--- src/rtl/fifo_delay_drain.sv ---
// fifo_delay_drain: pops FIFO words one at a time, holds each for delay_cfg cycles,
// then presents it on a valid/ready port.
module fifo_delay_drain #(
   parameter int DATA_WIDTH = 4,
   parameter int DELAY_W    = 8,
   parameter int CNT_W      = 16
) (
   input  logic                  clk,
   input  logic                  rst,
   input  logic                  fifo_empty,
   output logic                  fifo_rd_en,
   input  logic [DATA_WIDTH-1:0] fifo_data,
   input  logic [DELAY_W-1:0]    delay_cfg,
   output logic                  out_valid,
   input  logic                  out_ready,
   output logic [DATA_WIDTH-1:0] out_data,
   output logic                  busy,
   output logic [CNT_W-1:0]      drained_count
);
   typedef enum logic [2:0] {IDLE, READ, CAPTURE, WAIT, PRESENT} state_t;
   state_t                state_q, state_d;
   logic [DATA_WIDTH-1:0] hold_q, hold_d;
   logic [DELAY_W-1:0]    cnt_q, cnt_d;
   always_comb begin
      state_d = state_q;
      hold_d  = hold_q;
      cnt_d   = cnt_q;
      unique case (state_q)
         IDLE:    state_d = fifo_empty ? IDLE : READ;
         READ:    state_d = CAPTURE;
         CAPTURE: begin
            hold_d  = fifo_data;
            cnt_d   = delay_cfg;
            state_d = (delay_cfg == '0) ? PRESENT : WAIT;
         end
         WAIT: begin
            cnt_d   = cnt_q - 1'b1;
            state_d = (cnt_q == DELAY_W'(1)) ? PRESENT : WAIT;
         end
         PRESENT: state_d = !out_ready ? PRESENT : fifo_empty ? IDLE : READ;
         default: state_d = IDLE;
      endcase
   end
   // Outputs are decoded from the next state so they line up with the state register.
   always_ff @(posedge clk or posedge rst) begin
      if (rst) begin
         state_q       <= IDLE;
         hold_q        <= '0;
         cnt_q         <= '0;
         fifo_rd_en    <= 1'b0;
         out_valid     <= 1'b0;
         out_data      <= '0;
         busy          <= 1'b0;
         drained_count <= '0;
      end else begin
         state_q    <= state_d;
         hold_q     <= hold_d;
         cnt_q      <= cnt_d;
         fifo_rd_en <= state_d == READ;
         out_valid  <= state_d == PRESENT;
         out_data   <= (state_d == PRESENT) ? hold_d : '0;
         busy       <= state_d != IDLE;
         if (out_valid && out_ready) drained_count <= drained_count + 1'b1;
      end
   end
endmodule

--- config.mk ---
export PLATFORM = asap7
export DESIGN_NAME = fifo_delay_drain
export DESIGN_NICKNAME = d
export VERILOG_FILES = /design/src/rtl/fifo_delay_drain.sv
export SDC_FILE = /design/constraint.sdc
export NUM_CORES = 1
export LEC_CHECK = 0
export BUFFER_PORTS_ARGS = -buffer_cell BUFx2_ASAP7_75t_R
export CORE_ASPECT_RATIO = 0.7
export CORE_MARGIN = 3
export CORE_UTILIZATION = 41
export CORNER = WC
export CTS_CLUSTER_SIZE = 40
export DETAILED_ROUTE_END_ITERATION = 8
export PLACE_DENSITY = 0.72
export SYNTH_ARGS = -nofsm -noshare
export SYNTH_HDL_FRONTEND = slang
export SYNTH_SLANG_ARGS = --single-unit
--- constraint.sdc ---
# times in ps, capacitances in fF
create_clock -name clk -period 460 [get_ports clk]
set_clock_uncertainty 15 [all_clocks]
set_input_delay 138 -clock clk [delete_from_list [all_inputs] [get_ports clk]]
set_output_delay 138 -clock clk [all_outputs]
set_load 1 [all_outputs]
==> results of run 1 <==
-- power by group --
part	total [W]	switching (W)	internal [W]	leakage (nW)
sequential	0.000117	0.0000212	0.0000959	88.2
combinational	0.000127	0.0000618	0.0000654	197
clock	0.0000395	0.0000278	0.0000117	8.96
-- layout make-up --
cell class                      count  area share (%)
Sequential cell                    37            40.2
Inverter                           35            4.43
Clock buffer                        5            1.04
Tap cell                           48            4.01
Multi-Input combinational cell    109            34.1
Tie cell                           37            4.63
Clock inverter                      3           0.752
Timing Repair Buffer               51            10.9
-- kinds of logic after synthesis --
group / count (synthesis)
DFF: 37
buffers and inverters: 44
xor gates and xnor gates: 13
AOI/OAI and AO/OA: 35
other: 1
and+or+nand+nor: 61
-- worst max-delay path by stage --
| stage | slack (ps) | depth (start not counted) | start | endpoint |
|---|---|---|---|---|
| 2_1_floorplan | 23 | 5 | delay_cfg[3] | out_data[0] |
| 6_report | 13 | 4 | drained_count[4] | drained_count[10] |
| 3_5_place_dp | -2 | 5 | out_ready | drained_count[13] |
| 3_3_place_gp | -0.01 | 5 | out_ready | drained_count[13] |
| 4_1_cts | 8 | 2 | out_valid | out_valid |
| 5_1_grt | 2 | 3 | drained_count[2] | drained_count[2] |
-- cell usage in the layout, fill, tap and decap left out, types with 2 or more instances in the layout --
cell type                count
AND2x2_ASAP7_75t_R           5
AND3x1_ASAP7_75t_R           3
AND4x1_ASAP7_75t_R           4
AND5x1_ASAP7_75t_R           2
AO21x1_ASAP7_75t_R           9
AO221x1_ASAP7_75t_R          6
AOI21x1_ASAP7_75t_R         10
BUFx2_ASAP7_75t_R           55
DFFASRHQNx1_ASAP7_75t_R     37
INVx1_ASAP7_75t_R           34
INVx3_ASAP7_75t_R            2
NAND2x1_ASAP7_75t_R         14
NOR2x1_ASAP7_75t_R           5
OA211x2_ASAP7_75t_R          3
OA21x2_ASAP7_75t_R           4
OAI21x1_ASAP7_75t_R          2
OR2x2_ASAP7_75t_R            7
OR3x1_ASAP7_75t_R            6
OR4x1_ASAP7_75t_R            6
OR4x2_ASAP7_75t_R            4
OR5x1_ASAP7_75t_R            5
TIEHIx1_ASAP7_75t_R         37
XNOR2x1_ASAP7_75t_R          5
XNOR2x2_ASAP7_75t_R          8
-- state kept, by name, indices dropped and copies added, names as in the netlist --
| name | cells |
|---|---|
| state_q | 2 |
| hold_q | 4 |
| out_data | 4 |
| busy | 1 |
| fifo_rd_en | 1 |
| drained_count | 16 |
| cnt_q | 8 |
| out_valid | 1 |
-- worst reg2reg max path: cells and delay by family (launching register included) --
| kind | cells | stage delay [ps] |
|---|---|---|
| XOR/XNOR | 1 | 21 |
| AND/OR/NAND/NOR | 3 | 271 |
| flip-flops | 1 | 112 |
-- metal layers --
layer / global-route usage [%] / wire [µm]
M4: 2.86 / 99
M7: 0 / 0
M2: 7.76 / 227
M3: 5.54 / 238
M6: 0 / 0
M5: 0.765 / 15
-- through the flow --
step	cell area [µm²]	hold slack (ps)	utilization [%]	setup slack, ps	setup TNS [ps]
after floorplan	29.8	84.1	-	22.8	0
after global placement	34.1	85.2	53.2	-0.0111	-0.0111
after detailed placement	34.1	86.1	53.2	-2.45	-5.41
after CTS	34.8	63.4	54.3	7.51	0
after global routing	34.9	57.7	54.5	1.58	0
final	34.9	65.7	54.5	13.3	0
-- what timing repair did --
item,in CTS,in global routing
pin swaps,0,0
hold buffers,0,0
endpoints found under the setup margin,1,1
setup buffers,1,2
==> results_tabular.tex, run 1 <==
\begin{tabular}{lr}
\hline
Metric & Value \\
\hline
\multicolumn{2}{l}{\textbf{Status}} \\
Outcome & complete, no violations \\
\multicolumn{2}{l}{\textbf{Synthesis}} \\
Largest family of logic cells by synthesized area & simple AND/OR/NAND/NOR gates \\
Post-synthesis cell type count & 25 \\
Top FF cell, synth & DFFASRHQNx1\_ASAP7\_75t\_R \\
Xor/xnor share of the synthesized area & under 10\% \\
Most used standard cells in the synthesized netlist & DFFASRHQNx1\_ASAP7\_75t\_R, INVx1\_ASAP7\_75t\_R, NAND2x1\_ASAP7\_75t\_R \\
Sequential share of the synthesized area & around half \\
Share of synthesized cell area in and, or, nand and nor gates & between 20\% and 30\% \\
\#FFs+latches synth & 37 \\
Most frequently used cell type in the post-synthesis netlist & DFFASRHQNx1\_ASAP7\_75t\_R \\
Top post-synthesis cells by area & DFFASRHQNx1\_ASAP7\_75t\_R, INVx1\_ASAP7\_75t\_R, XNOR2x2\_ASAP7\_75t\_R, NAND2x1\_ASAP7\_75t\_R, AOI21x1\_ASAP7\_75t\_R \\
Count of yosys warnings during synthesis & 1 \\
Arithmetic-cell share of the synthesized area counting full adders, half adders and majority gates & 0\% \\
Async set or reset register ratio after synthesis & 100\% \\
Post-synthesis instance area & around 28 µm² \\
Syn Inst Count & roughly 190 \\
Area leader, netlist & DFFASRHQNx1\_ASAP7\_75t\_R \\
Average instance area after synthesis & between 0.1 and 0.15 µm² \\
Compound-gate portion of the synthesized area & 14.0\% \\
Fraction of synthesized cell area taken by the top area cell type & 49.7\% \\
\multicolumn{2}{l}{\textbf{Detailed routing}} \\
WL per Instance & approximately 1.8 µm \\
Starting DRT DRC Count & between 100 and 150 \\
Total wirelength of the detailed-routed design & between 500 and 600 µm \\
ANT nets after route & 0 \\
Via Count & about 2000 \\
Drt pass-1 iters & 4 \\
Drt via density & between 6 and 7 \\
Total DRC errors in the routed layout & 0 \\
\multicolumn{2}{l}{\textbf{Min path}} \\
Hold worst-path end & cnt\_q[5] \\
Hold\_sp & delay\_cfg[5] \\
Min-Delay Path Depth & 2 \\
Kind of path behind the tightest hold check & in -> reg \\
\multicolumn{2}{l}{\textbf{Final layout}} \\
Multi-input combinational cell area & roughly 12 µm² \\
Layout Cells excl Fill & $\sim$330 \\
Layout net count & a little under 300 \\
Share of final-layout standard cells stronger than drive strength 1 & $\sim$33\% \\
Inserted Diodes & 0 \\
Synthesis-to-finish area growth & 23.6\% \\
Fillers & between 300 and 400 \\
Area of all sequential standard cells & approximately 14 µm² \\
\multicolumn{2}{l}{\textbf{Floorplan}} \\
Number of top-level pins & 39 \\
Die X & roughly 16 µm \\
Die area & slightly above 200 µm² \\
Effective utilization at floorplan & between 40\% and 50\% \\
Die height & around 13 µm \\
Placement Rows & 24 \\
Placeable Area & about 64 µm² \\
\multicolumn{2}{l}{\textbf{Global routing}} \\
Total overflow reported by the global router & 0 \\
Wire length of the first global-routing pass & roughly 900 µm \\
All-Layer GR Usage & approximately 3.4\% \\
Via count of the first global-routing pass & around 1700 \\
Largest net degree at the start of global routing & 38 \\
\multicolumn{2}{l}{\textbf{Critical path}} \\
Sort of element at the start of the critical path & flop \\
CP max-delay cell & OR5x1\_ASAP7\_75t\_R \\
Worst path top cell family by delay & simple AND/OR/NAND/NOR gates \\
Worst reg-to-reg setup slack & around 13 ps \\
Cell-by-cell trace of the critical path & OR4x1 > OR5x1 > OR5x1 > XNOR2x1 \\
Critical Path Most Common Cell & OR5x1\_ASAP7\_75t\_R \\
Critical path required time & between 400 and 500 ps \\
Worst path bufs/invs & 0 \\
Logic depth of the worst register-to-register path & 4 \\
Critical path's largest stage delay & 116 ps \\
Maximum fanout encountered on the critical timing path & 10 \\
CP Class & reg -> reg \\
Kind of capture point of the worst setup path & flop \\
Critical register-to-register path endpoint & drained\_count[10] \\
Critical path arrival & between 400 and 500 ps \\
Reg2Reg Launch Point & drained\_count[4] \\
\multicolumn{2}{l}{\textbf{Placement}} \\
Final estimated routing congestion in global placement & 0.543 \\
DP Wirelength & around 460 µm \\
Cell total after placement & about 310 \\
Quantity of I/O buffers inserted on ports & 38 \\
\multicolumn{2}{l}{\textbf{STA}} \\
Post-route clock period utilization & between 90\% and 100\% \\
\# setup viols final & 0 \\
Fin. Hold Viols & 0 \\
FMAX & 2240 MHz \\
Final-report max-slew violation count & 0 \\
Setup repair after global routing missed its margin & false \\
Slew Limit Headroom & a little under a quarter \\
Slew at the pin closest to its max-slew limit & 248 ps \\
Clock period minus final worst setup slack & roughly 450 ps \\
\multicolumn{2}{l}{\textbf{Clock network}} \\
CTS tree & built \\
Clock Sinks & 37 \\
Number of H-tree levels & 2 \\
Maximum count of clock buffers along a single path & 2 \\
Clock transition time at the flip-flop clock pins of the worst setup and hold paths & around 63 ps \\
Clock root buffer & BUFx2\_ASAP7\_75t\_R \\
Latest clock arrival within the worst-skew pair & between 80 and 90 ps \\
Number of CTS-inserted buffers & 5 \\
Post-cts sizing count & 0 \\
\multicolumn{2}{l}{\textbf{Power}} \\
Overall power after layout & $\sim$0.00028 W \\
Standby leakage power & just under 300 nW \\
Cell Pwr Density & about 8100 nW/µm² \\
Worst IR drop on VDD & 2480 µV \\
\multicolumn{2}{l}{\textbf{Run}} \\
Total of max-cap violations & 0 \\
\hline
\end{tabular}
Note: power is estimated with default switching activity, not from simulation.
==> run 2: changes to the inputs <==
RECOVER_POWER = 100   (was not set)
==> run 2 against run 1 <==
Effect of this change: the run now ends with max-slew violations unresolved; global-route usage is the same; first-iteration DRC count is the same; via count is the same; setup slack is the same; largest cell class unchanged.
==> results_tabular.tex, run 2 (same netlist as run 1, synthesis figures left out) <==
\begin{tabular}{lr}
\hline
Metric & Value \\
\hline
\multicolumn{2}{l}{\textbf{Global routing}} \\
Largest net degree at the start of global routing & 38 \\
Total overflow reported by the global router & 0 \\
All-Layer GR Usage & between 3 and 4\% \\
Wire length of the first global-routing pass & $\sim$900 µm \\
Via count of the first global-routing pass & approximately 1700 \\
\multicolumn{2}{l}{\textbf{STA}} \\
Slew Limit Headroom & -51.0\% \\
FMAX & between 2000 and 2500 MHz \\
Final-report max-slew violation count & 38 \\
Setup slack after layout & between 10 and 15 ps \\
Slew at the pin closest to its max-slew limit & between 400 and 500 ps \\
Post-route clock period utilization & between 90\% and 100\% \\
\# setup viols final & 0 \\
Fin. Hold Viols & 0 \\
Clock period minus final worst setup slack & $\sim$450 ps \\
Setup repair after global routing missed its margin & false \\
\multicolumn{2}{l}{\textbf{Detailed routing}} \\
Starting DRT DRC Count & $\sim$110 \\
Total DRC errors in the routed layout & 0 \\
Total wirelength of the detailed-routed design & 581 µm \\
WL per Instance & between 1.5 and 2 µm \\
Drt via density & just over 6 \\
Drt pass-1 iters & 4 \\
Via Count & 1984 \\
ANT nets after route & 0 \\
\multicolumn{2}{l}{\textbf{Final layout}} \\
Largest reg by FF count & drained\_count \\
Layout net count & a little under 300 \\
Commonest non-fill, non-tap cells in the layout & BUFx2\_ASAP7\_75t\_R, DFFASRHQNx1\_ASAP7\_75t\_R, TIEHIx1\_ASAP7\_75t\_R, INVx1\_ASAP7\_75t\_R, NAND2x1\_ASAP7\_75t\_R \\
Commonest non-fill, non-tap cell in the layout & BUFx2\_ASAP7\_75t\_R \\
Layout Cells excl Fill & around 330 \\
Inserted Diodes & 0 \\
Fillers & 370 \\
Top flop regs & drained\_count x16, cnt\_q x8 \\
Synthesis-to-finish area growth & 23.3\% \\
Share of final-layout standard cells stronger than drive strength 1 & around 32\% \\
Flip-flop count of the largest register, all copies and words added & 16 \\
Final Core Density & 54.4\% \\
\multicolumn{2}{l}{\textbf{Critical path}} \\
Launching element of the worst setup path & drained\_count[4] \\
Kind of capture point of the worst setup path & flop \\
Critical register-to-register path endpoint & drained\_count[10] \\
Critical path arrival & between 400 and 500 ps \\
Sort of element at the start of the critical path & flop \\
Maximum fanout encountered on the critical timing path & 10 \\
Logic depth of the worst register-to-register path & 4 \\
Reg2Reg Launch Point & drained\_count[4] \\
Critical path required time & between 400 and 500 ps \\
CP Class & reg -> reg \\
Worst setup endpoint & drained\_count[10] \\
Worst reg-to-reg setup slack & between 10 and 15 ps \\
\multicolumn{2}{l}{\textbf{Floorplan}} \\
Die area & approximately 210 µm² \\
Die X & about 16 µm \\
Number of top-level pins & 39 \\
Die height & roughly 13 µm \\
Placeable Area & 64.0 µm² \\
Placement Rows & 24 \\
Effective utilization at floorplan & between 40\% and 50\% \\
\multicolumn{2}{l}{\textbf{Clock network}} \\
Clock Sinks & 37 \\
Clock transition time at the flip-flop clock pins of the worst setup and hold paths & $\sim$63 ps \\
Number of H-tree levels & 2 \\
CTS tree & built \\
Number of CTS-inserted buffers & 5 \\
Clock root buffer & BUFx2\_ASAP7\_75t\_R \\
Maximum count of clock buffers along a single path & 2 \\
Latest clock arrival within the worst-skew pair & 82 ps \\
\multicolumn{2}{l}{\textbf{Power}} \\
Cell Pwr Density & between 8000 and 9000 nW/µm² \\
Worst IR drop on VDD & roughly 2400 µV \\
Standby leakage power & between 200 and 300 nW \\
\multicolumn{2}{l}{\textbf{Placement}} \\
Quantity of I/O buffers inserted on ports & 38 \\
Final estimated routing congestion in global placement & around 0.54 \\
DP Wirelength & between 400 and 500 µm \\
Minimum setup slack after placement & -2.45 ps \\
Cell total after placement & about 310 \\
\multicolumn{2}{l}{\textbf{Status}} \\
Failing checks & max-slew violations \\
Outcome & finished, violations left \\
\multicolumn{2}{l}{\textbf{Run}} \\
Total of max-cap violations & 0 \\
\multicolumn{2}{l}{\textbf{Min path}} \\
Kind of path behind the tightest hold check & in -> reg \\
\hline
\end{tabular}
==> run 2: cell types whose count changed in the layout (fill, tap and decap cells not counted) <==
cell | before | now
BUFx6f_ASAP7_75t_R | 1 | 0
INVx2_ASAP7_75t_R | 1 | 0
INVx1_ASAP7_75t_R | 34 | 35
BUFx2_ASAP7_75t_R | 55 | 56
==> run 2: power breakdown <==
| part | switching [W] | total, W | internal (W) | leakage [nW] |
|---|---|---|---|---|
| Sequential | 0.0000212 | 0.000117 | 0.0000960 | 88.2 |
| Clock | 0.0000278 | 0.0000395 | 0.0000117 | 8.96 |
| Combinational | 0.0000615 | 0.000126 | 0.0000640 | 195 |
| Total | 0.000110 | 0.000282 | 0.000172 | 292 |
==> run 2: per-stage QoR <==
stage / total power, W / cell area (µm²) / TNS [ps] / hold WS (ps)
after floorplan: 0.000220 / 29.8 / 0 / 84.1
after global routing: 0.000295 / 34.8 / 0 / 57.7
final: 0.000282 / 34.8 / 0 / 65.7
after global placement: 0.000245 / 34.1 / -0.0111 / 85.2
after detailed placement: 0.000246 / 34.1 / -5.41 / 86.1
after CTS: 0.000285 / 34.8 / 0 / 63.4
==> run 2: layout make-up <==
cell class / instances / area (µm²) / share of cell area (%)
Sequential cell: 37 / 14.0 / 40.3
Multi-Input combinational cell: 109 / 11.9 / 34.2
Timing Repair Buffer: 51 / 3.72 / 10.7
Tie cell: 37 / 1.62 / 4.65
Inverter: 35 / 1.53 / 4.40
Tap cell: 48 / 1.40 / 4.02
Clock buffer: 5 / 0.365 / 1.05
Clock inverter: 3 / 0.262 / 0.753
==> run 2: worst min path at each step <==
| stage | cells after the start | from | endpoint | slack, ps |
|---|---|---|---|---|
| 3_5_place_dp | 2 | hold_q[3] | hold_q[3] | 86 |
| 4_1_cts | 2 | delay_cfg[5] | cnt_q[5] | 63 |
| 3_3_place_gp | 2 | drained_count[15] | drained_count[15] | 85 |
| 2_1_floorplan | 2 | hold_q[0] | hold_q[0] | 84 |
| 5_1_grt | 2 | delay_cfg[5] | cnt_q[5] | 58 |
| 6_report | 2 | delay_cfg[5] | cnt_q[5] | 66 |
==> run 2: repair_timing <==
item,in CTS,in global routing
hold buffers,0,0
setup buffers,1,2
setup endpoints to repair,1,1
hold endpoints to repair,0,0
gates resized for setup,0,0
==> run 2: critical path, stage by stage, from the launching register on <==
cell	delay [ps]
DFFASRHQNx1_ASAP7_75t_R	112
OR4x1_ASAP7_75t_R	64
OR5x1_ASAP7_75t_R	116
OR5x1_ASAP7_75t_R	90
XNOR2x1_ASAP7_75t_R	21
==> run 2: per-layer routing <==
layer	part of all wire (%)	global-route usage [%]	routed length, µm	vias to the layer above
M5	2.6	0.765	15	0
M3	41	5.54	238	112
M2	39	7.76	227	1085
M4	17	2.86	99	25
M1	-	-	-	762
M6	0	0	0	0
M7	0	0	0	-
==> run 3: changes to the inputs <==
clock period = 540 ps   (was 460 ps; I/O delays follow)
==> run 3 against run 2 <==
Effect of this change: the flow still finishes with violations (max-slew violations); core utilization down 0.77 points; highest routed layer unchanged; largest power group is now registers; sequential share of layout area increased by 0.58 points; sequential power shrank 12%; global-route usage is essentially flat; via count fell by 1.6%; die area did not move.
==> results_tabular.tex, run 3 (same netlist as run 1, synthesis figures left out) <==
\begin{tabular}{lr}
\hline
Metric & Value \\
\hline
\multicolumn{2}{l}{\textbf{Status}} \\
Outcome & finished, violations left \\
Failing checks & max-slew violations \\
\multicolumn{2}{l}{\textbf{Global routing}} \\
Via count of the first global-routing pass & 1717 \\
Largest net degree at the start of global routing & 38 \\
Total overflow reported by the global router & 0 \\
Wire length of the first global-routing pass & $\sim$900 µm \\
All-Layer GR Usage & around 3.4\% \\
\multicolumn{2}{l}{\textbf{Floorplan}} \\
Die X & around 16 µm \\
Number of top-level pins & 39 \\
Placement Rows & 24 \\
Die height & 12.9 µm \\
Placeable Area & about 64 µm² \\
Die area & just over 200 µm² \\
Effective utilization at floorplan & roughly 44\% \\
\multicolumn{2}{l}{\textbf{Critical path}} \\
Logic depth of the worst register-to-register path & 4 \\
Sort of element at the start of the critical path & flop \\
Reg2Reg Launch Point & drained\_count[2] \\
Kind of capture point of the worst setup path & primary output \\
CP Class & reg -> out \\
Critical path arrival & roughly 330 ps \\
Critical register-to-register path endpoint & drained\_count[10] \\
Critical path required time & between 300 and 400 ps \\
Worst path bufs/invs & 2 \\
Worst path top cell family by delay & flip-flops \\
Worst reg-to-reg setup slack & slightly above 70 ps \\
Number of stages on the worst setup path & 2 \\
Cell-by-cell trace of the critical path & INVx1 > BUFx2 \\
Critical path's largest stage delay & 146 ps \\
CP max-delay cell & DFFASRHQNx1\_ASAP7\_75t\_R \\
Maximum fanout encountered on the critical timing path & 9 \\
\multicolumn{2}{l}{\textbf{STA}} \\
Final-report max-slew violation count & 38 \\
Fin. Hold Viols & 0 \\
Setup repair after global routing missed its margin & false \\
\# setup viols final & 0 \\
FMAX & $\sim$2000 MHz \\
Clock period minus final worst setup slack & 503 ps \\
Setup tns final & 0 ps \\
Slew at the pin closest to its max-slew limit & around 500 ps \\
Post-route clock period utilization & between 90 and 100\% \\
Slew Limit Headroom & -54.3\% \\
\multicolumn{2}{l}{\textbf{Placement}} \\
Final estimated routing congestion in global placement & around 0.55 \\
Quantity of I/O buffers inserted on ports & 38 \\
DP Wirelength & approximately 460 µm \\
\multicolumn{2}{l}{\textbf{Detailed routing}} \\
Starting DRT DRC Count & just under 70 \\
Via Count & roughly 2000 \\
WL per Instance & 1.85 µm \\
Total wirelength of the detailed-routed design & slightly below 600 µm \\
Total DRC errors in the routed layout & 0 \\
Drt via density & about 6.2 \\
ANT nets after route & 0 \\
Drt pass-1 iters & 3 \\
\multicolumn{2}{l}{\textbf{Run}} \\
Total of max-cap violations & 0 \\
\multicolumn{2}{l}{\textbf{Power}} \\
Worst IR drop on VDD & $\sim$2100 µV \\
Cell Pwr Density & around 7100 nW/µm² \\
Standby leakage power & 285 nW \\
\multicolumn{2}{l}{\textbf{Clock network}} \\
Clock transition time at the flip-flop clock pins of the worst setup and hold paths & 59 ps \\
Number of H-tree levels & 2 \\
Latest clock arrival within the worst-skew pair & roughly 80 ps \\
Number of CTS-inserted buffers & 5 \\
Clock root buffer & BUFx2\_ASAP7\_75t\_R \\
Post-CTS Setup Inserts & 0 \\
Maximum count of clock buffers along a single path & 2 \\
Hold Buf Count CTS & 0 \\
CTS tree & built \\
Post-cts sizing count & 0 \\
Clock Sinks & 37 \\
\multicolumn{2}{l}{\textbf{Final layout}} \\
Flip-flop count of the largest register, all copies and words added & 16 \\
Synthesis-to-finish area growth & 21.6\% \\
Final Core Density & 53.6\% \\
Inserted Diodes & 0 \\
Top flop regs & drained\_count x16, cnt\_q x8 \\
Layout net count & 282 \\
Commonest non-fill, non-tap cell in the layout & BUFx2\_ASAP7\_75t\_R \\
Share of final-layout standard cells stronger than drive strength 1 & between 20 and 30\% \\
Commonest non-fill, non-tap cells in the layout & BUFx2\_ASAP7\_75t\_R, DFFASRHQNx1\_ASAP7\_75t\_R, TIEHIx1\_ASAP7\_75t\_R, INVx1\_ASAP7\_75t\_R, NAND2x1\_ASAP7\_75t\_R \\
Largest reg by FF count & drained\_count \\
\multicolumn{2}{l}{\textbf{Min path}} \\
Kind of path behind the tightest hold check & reg -> reg \\
Hold worst-path end & out\_data[0] \\
Min-Delay Path Depth & 2 \\
Hold\_sp & hold\_q[0] \\
\hline
\end{tabular}
-- run 3: cell types whose count changed in the layout (fill, tap and decap cells not counted) --
cell	before	now
BUFx2_ASAP7_75t_R	56	46
BUFx10_ASAP7_75t_R	0	2
INVx3_ASAP7_75t_R	2	0
INVx4_ASAP7_75t_R	0	1
INVx6_ASAP7_75t_R	1	0
-- run 3: where the power goes --
group | switching, W | total (W) | leakage (nW) | internal (W)
Combinational | 0.0000485 | 0.0000999 | 182 | 0.0000512
Clock | 0.0000217 | 0.0000421 | 14.6 | 0.0000203
Sequential | 0.0000208 | 0.000103 | 88.2 | 0.0000818
-- run 3: worst register-to-register path: stages (launching register included) --
cell and delay [ps]:
DFFASRHQNx1_ASAP7_75t_R 129, OR4x1_ASAP7_75t_R 65, OR5x1_ASAP7_75t_R 116, OR5x1_ASAP7_75t_R 92, XNOR2x1_ASAP7_75t_R 22
-- run 3: area by class of cell --
type / instances / area [µm²]
multi-input combinational: 109 / 11.9
tie: 37 / 1.62
fill: 369 / 29.7
clock inverter: 1 / 0.0875
sequential: 37 / 14.0
timing repair buffer: 41 / 2.99
clock buffer: 7 / 0.773
tap: 48 / 1.40
inverter: 35 / 1.53
-- run 3: metal layers --
layer	track usage, %	routed length, µm	vias up
M7	0	0	-
M1	-	-	742
M5	1.18	25	0
M4	2.61	89	24
M2	7.95	233	1074
M3	5.32	236	112
M6	0	0	0
-- run 3: worst max path at each step --
stage,start,end,slack (ps)
3_5_place_dp,out_ready,drained_count[13],52
6_report,out_valid,out_valid,37
3_3_place_gp,delay_cfg[3],out_data[1],58
4_1_cts,out_valid,out_valid,35
2_1_floorplan,delay_cfg[3],out_data[0],79
5_1_grt,out_valid,out_valid,20
-- run 3: through the flow --
step	worst slack, ps	cells	total power, W	hold WS (ps)	instance area [µm²]
floorplan	78.8	227	0.000187	84.1	29.8
global placement	58.2	307	0.000203	85.0	33.5
detailed placement	51.9	307	0.000204	85.5	33.5
CTS	34.8	315	0.000246	79.1	34.4
global route	20.0	315	0.000255	81.1	34.3
finish	37.3	315	0.000245	78.9	34.3
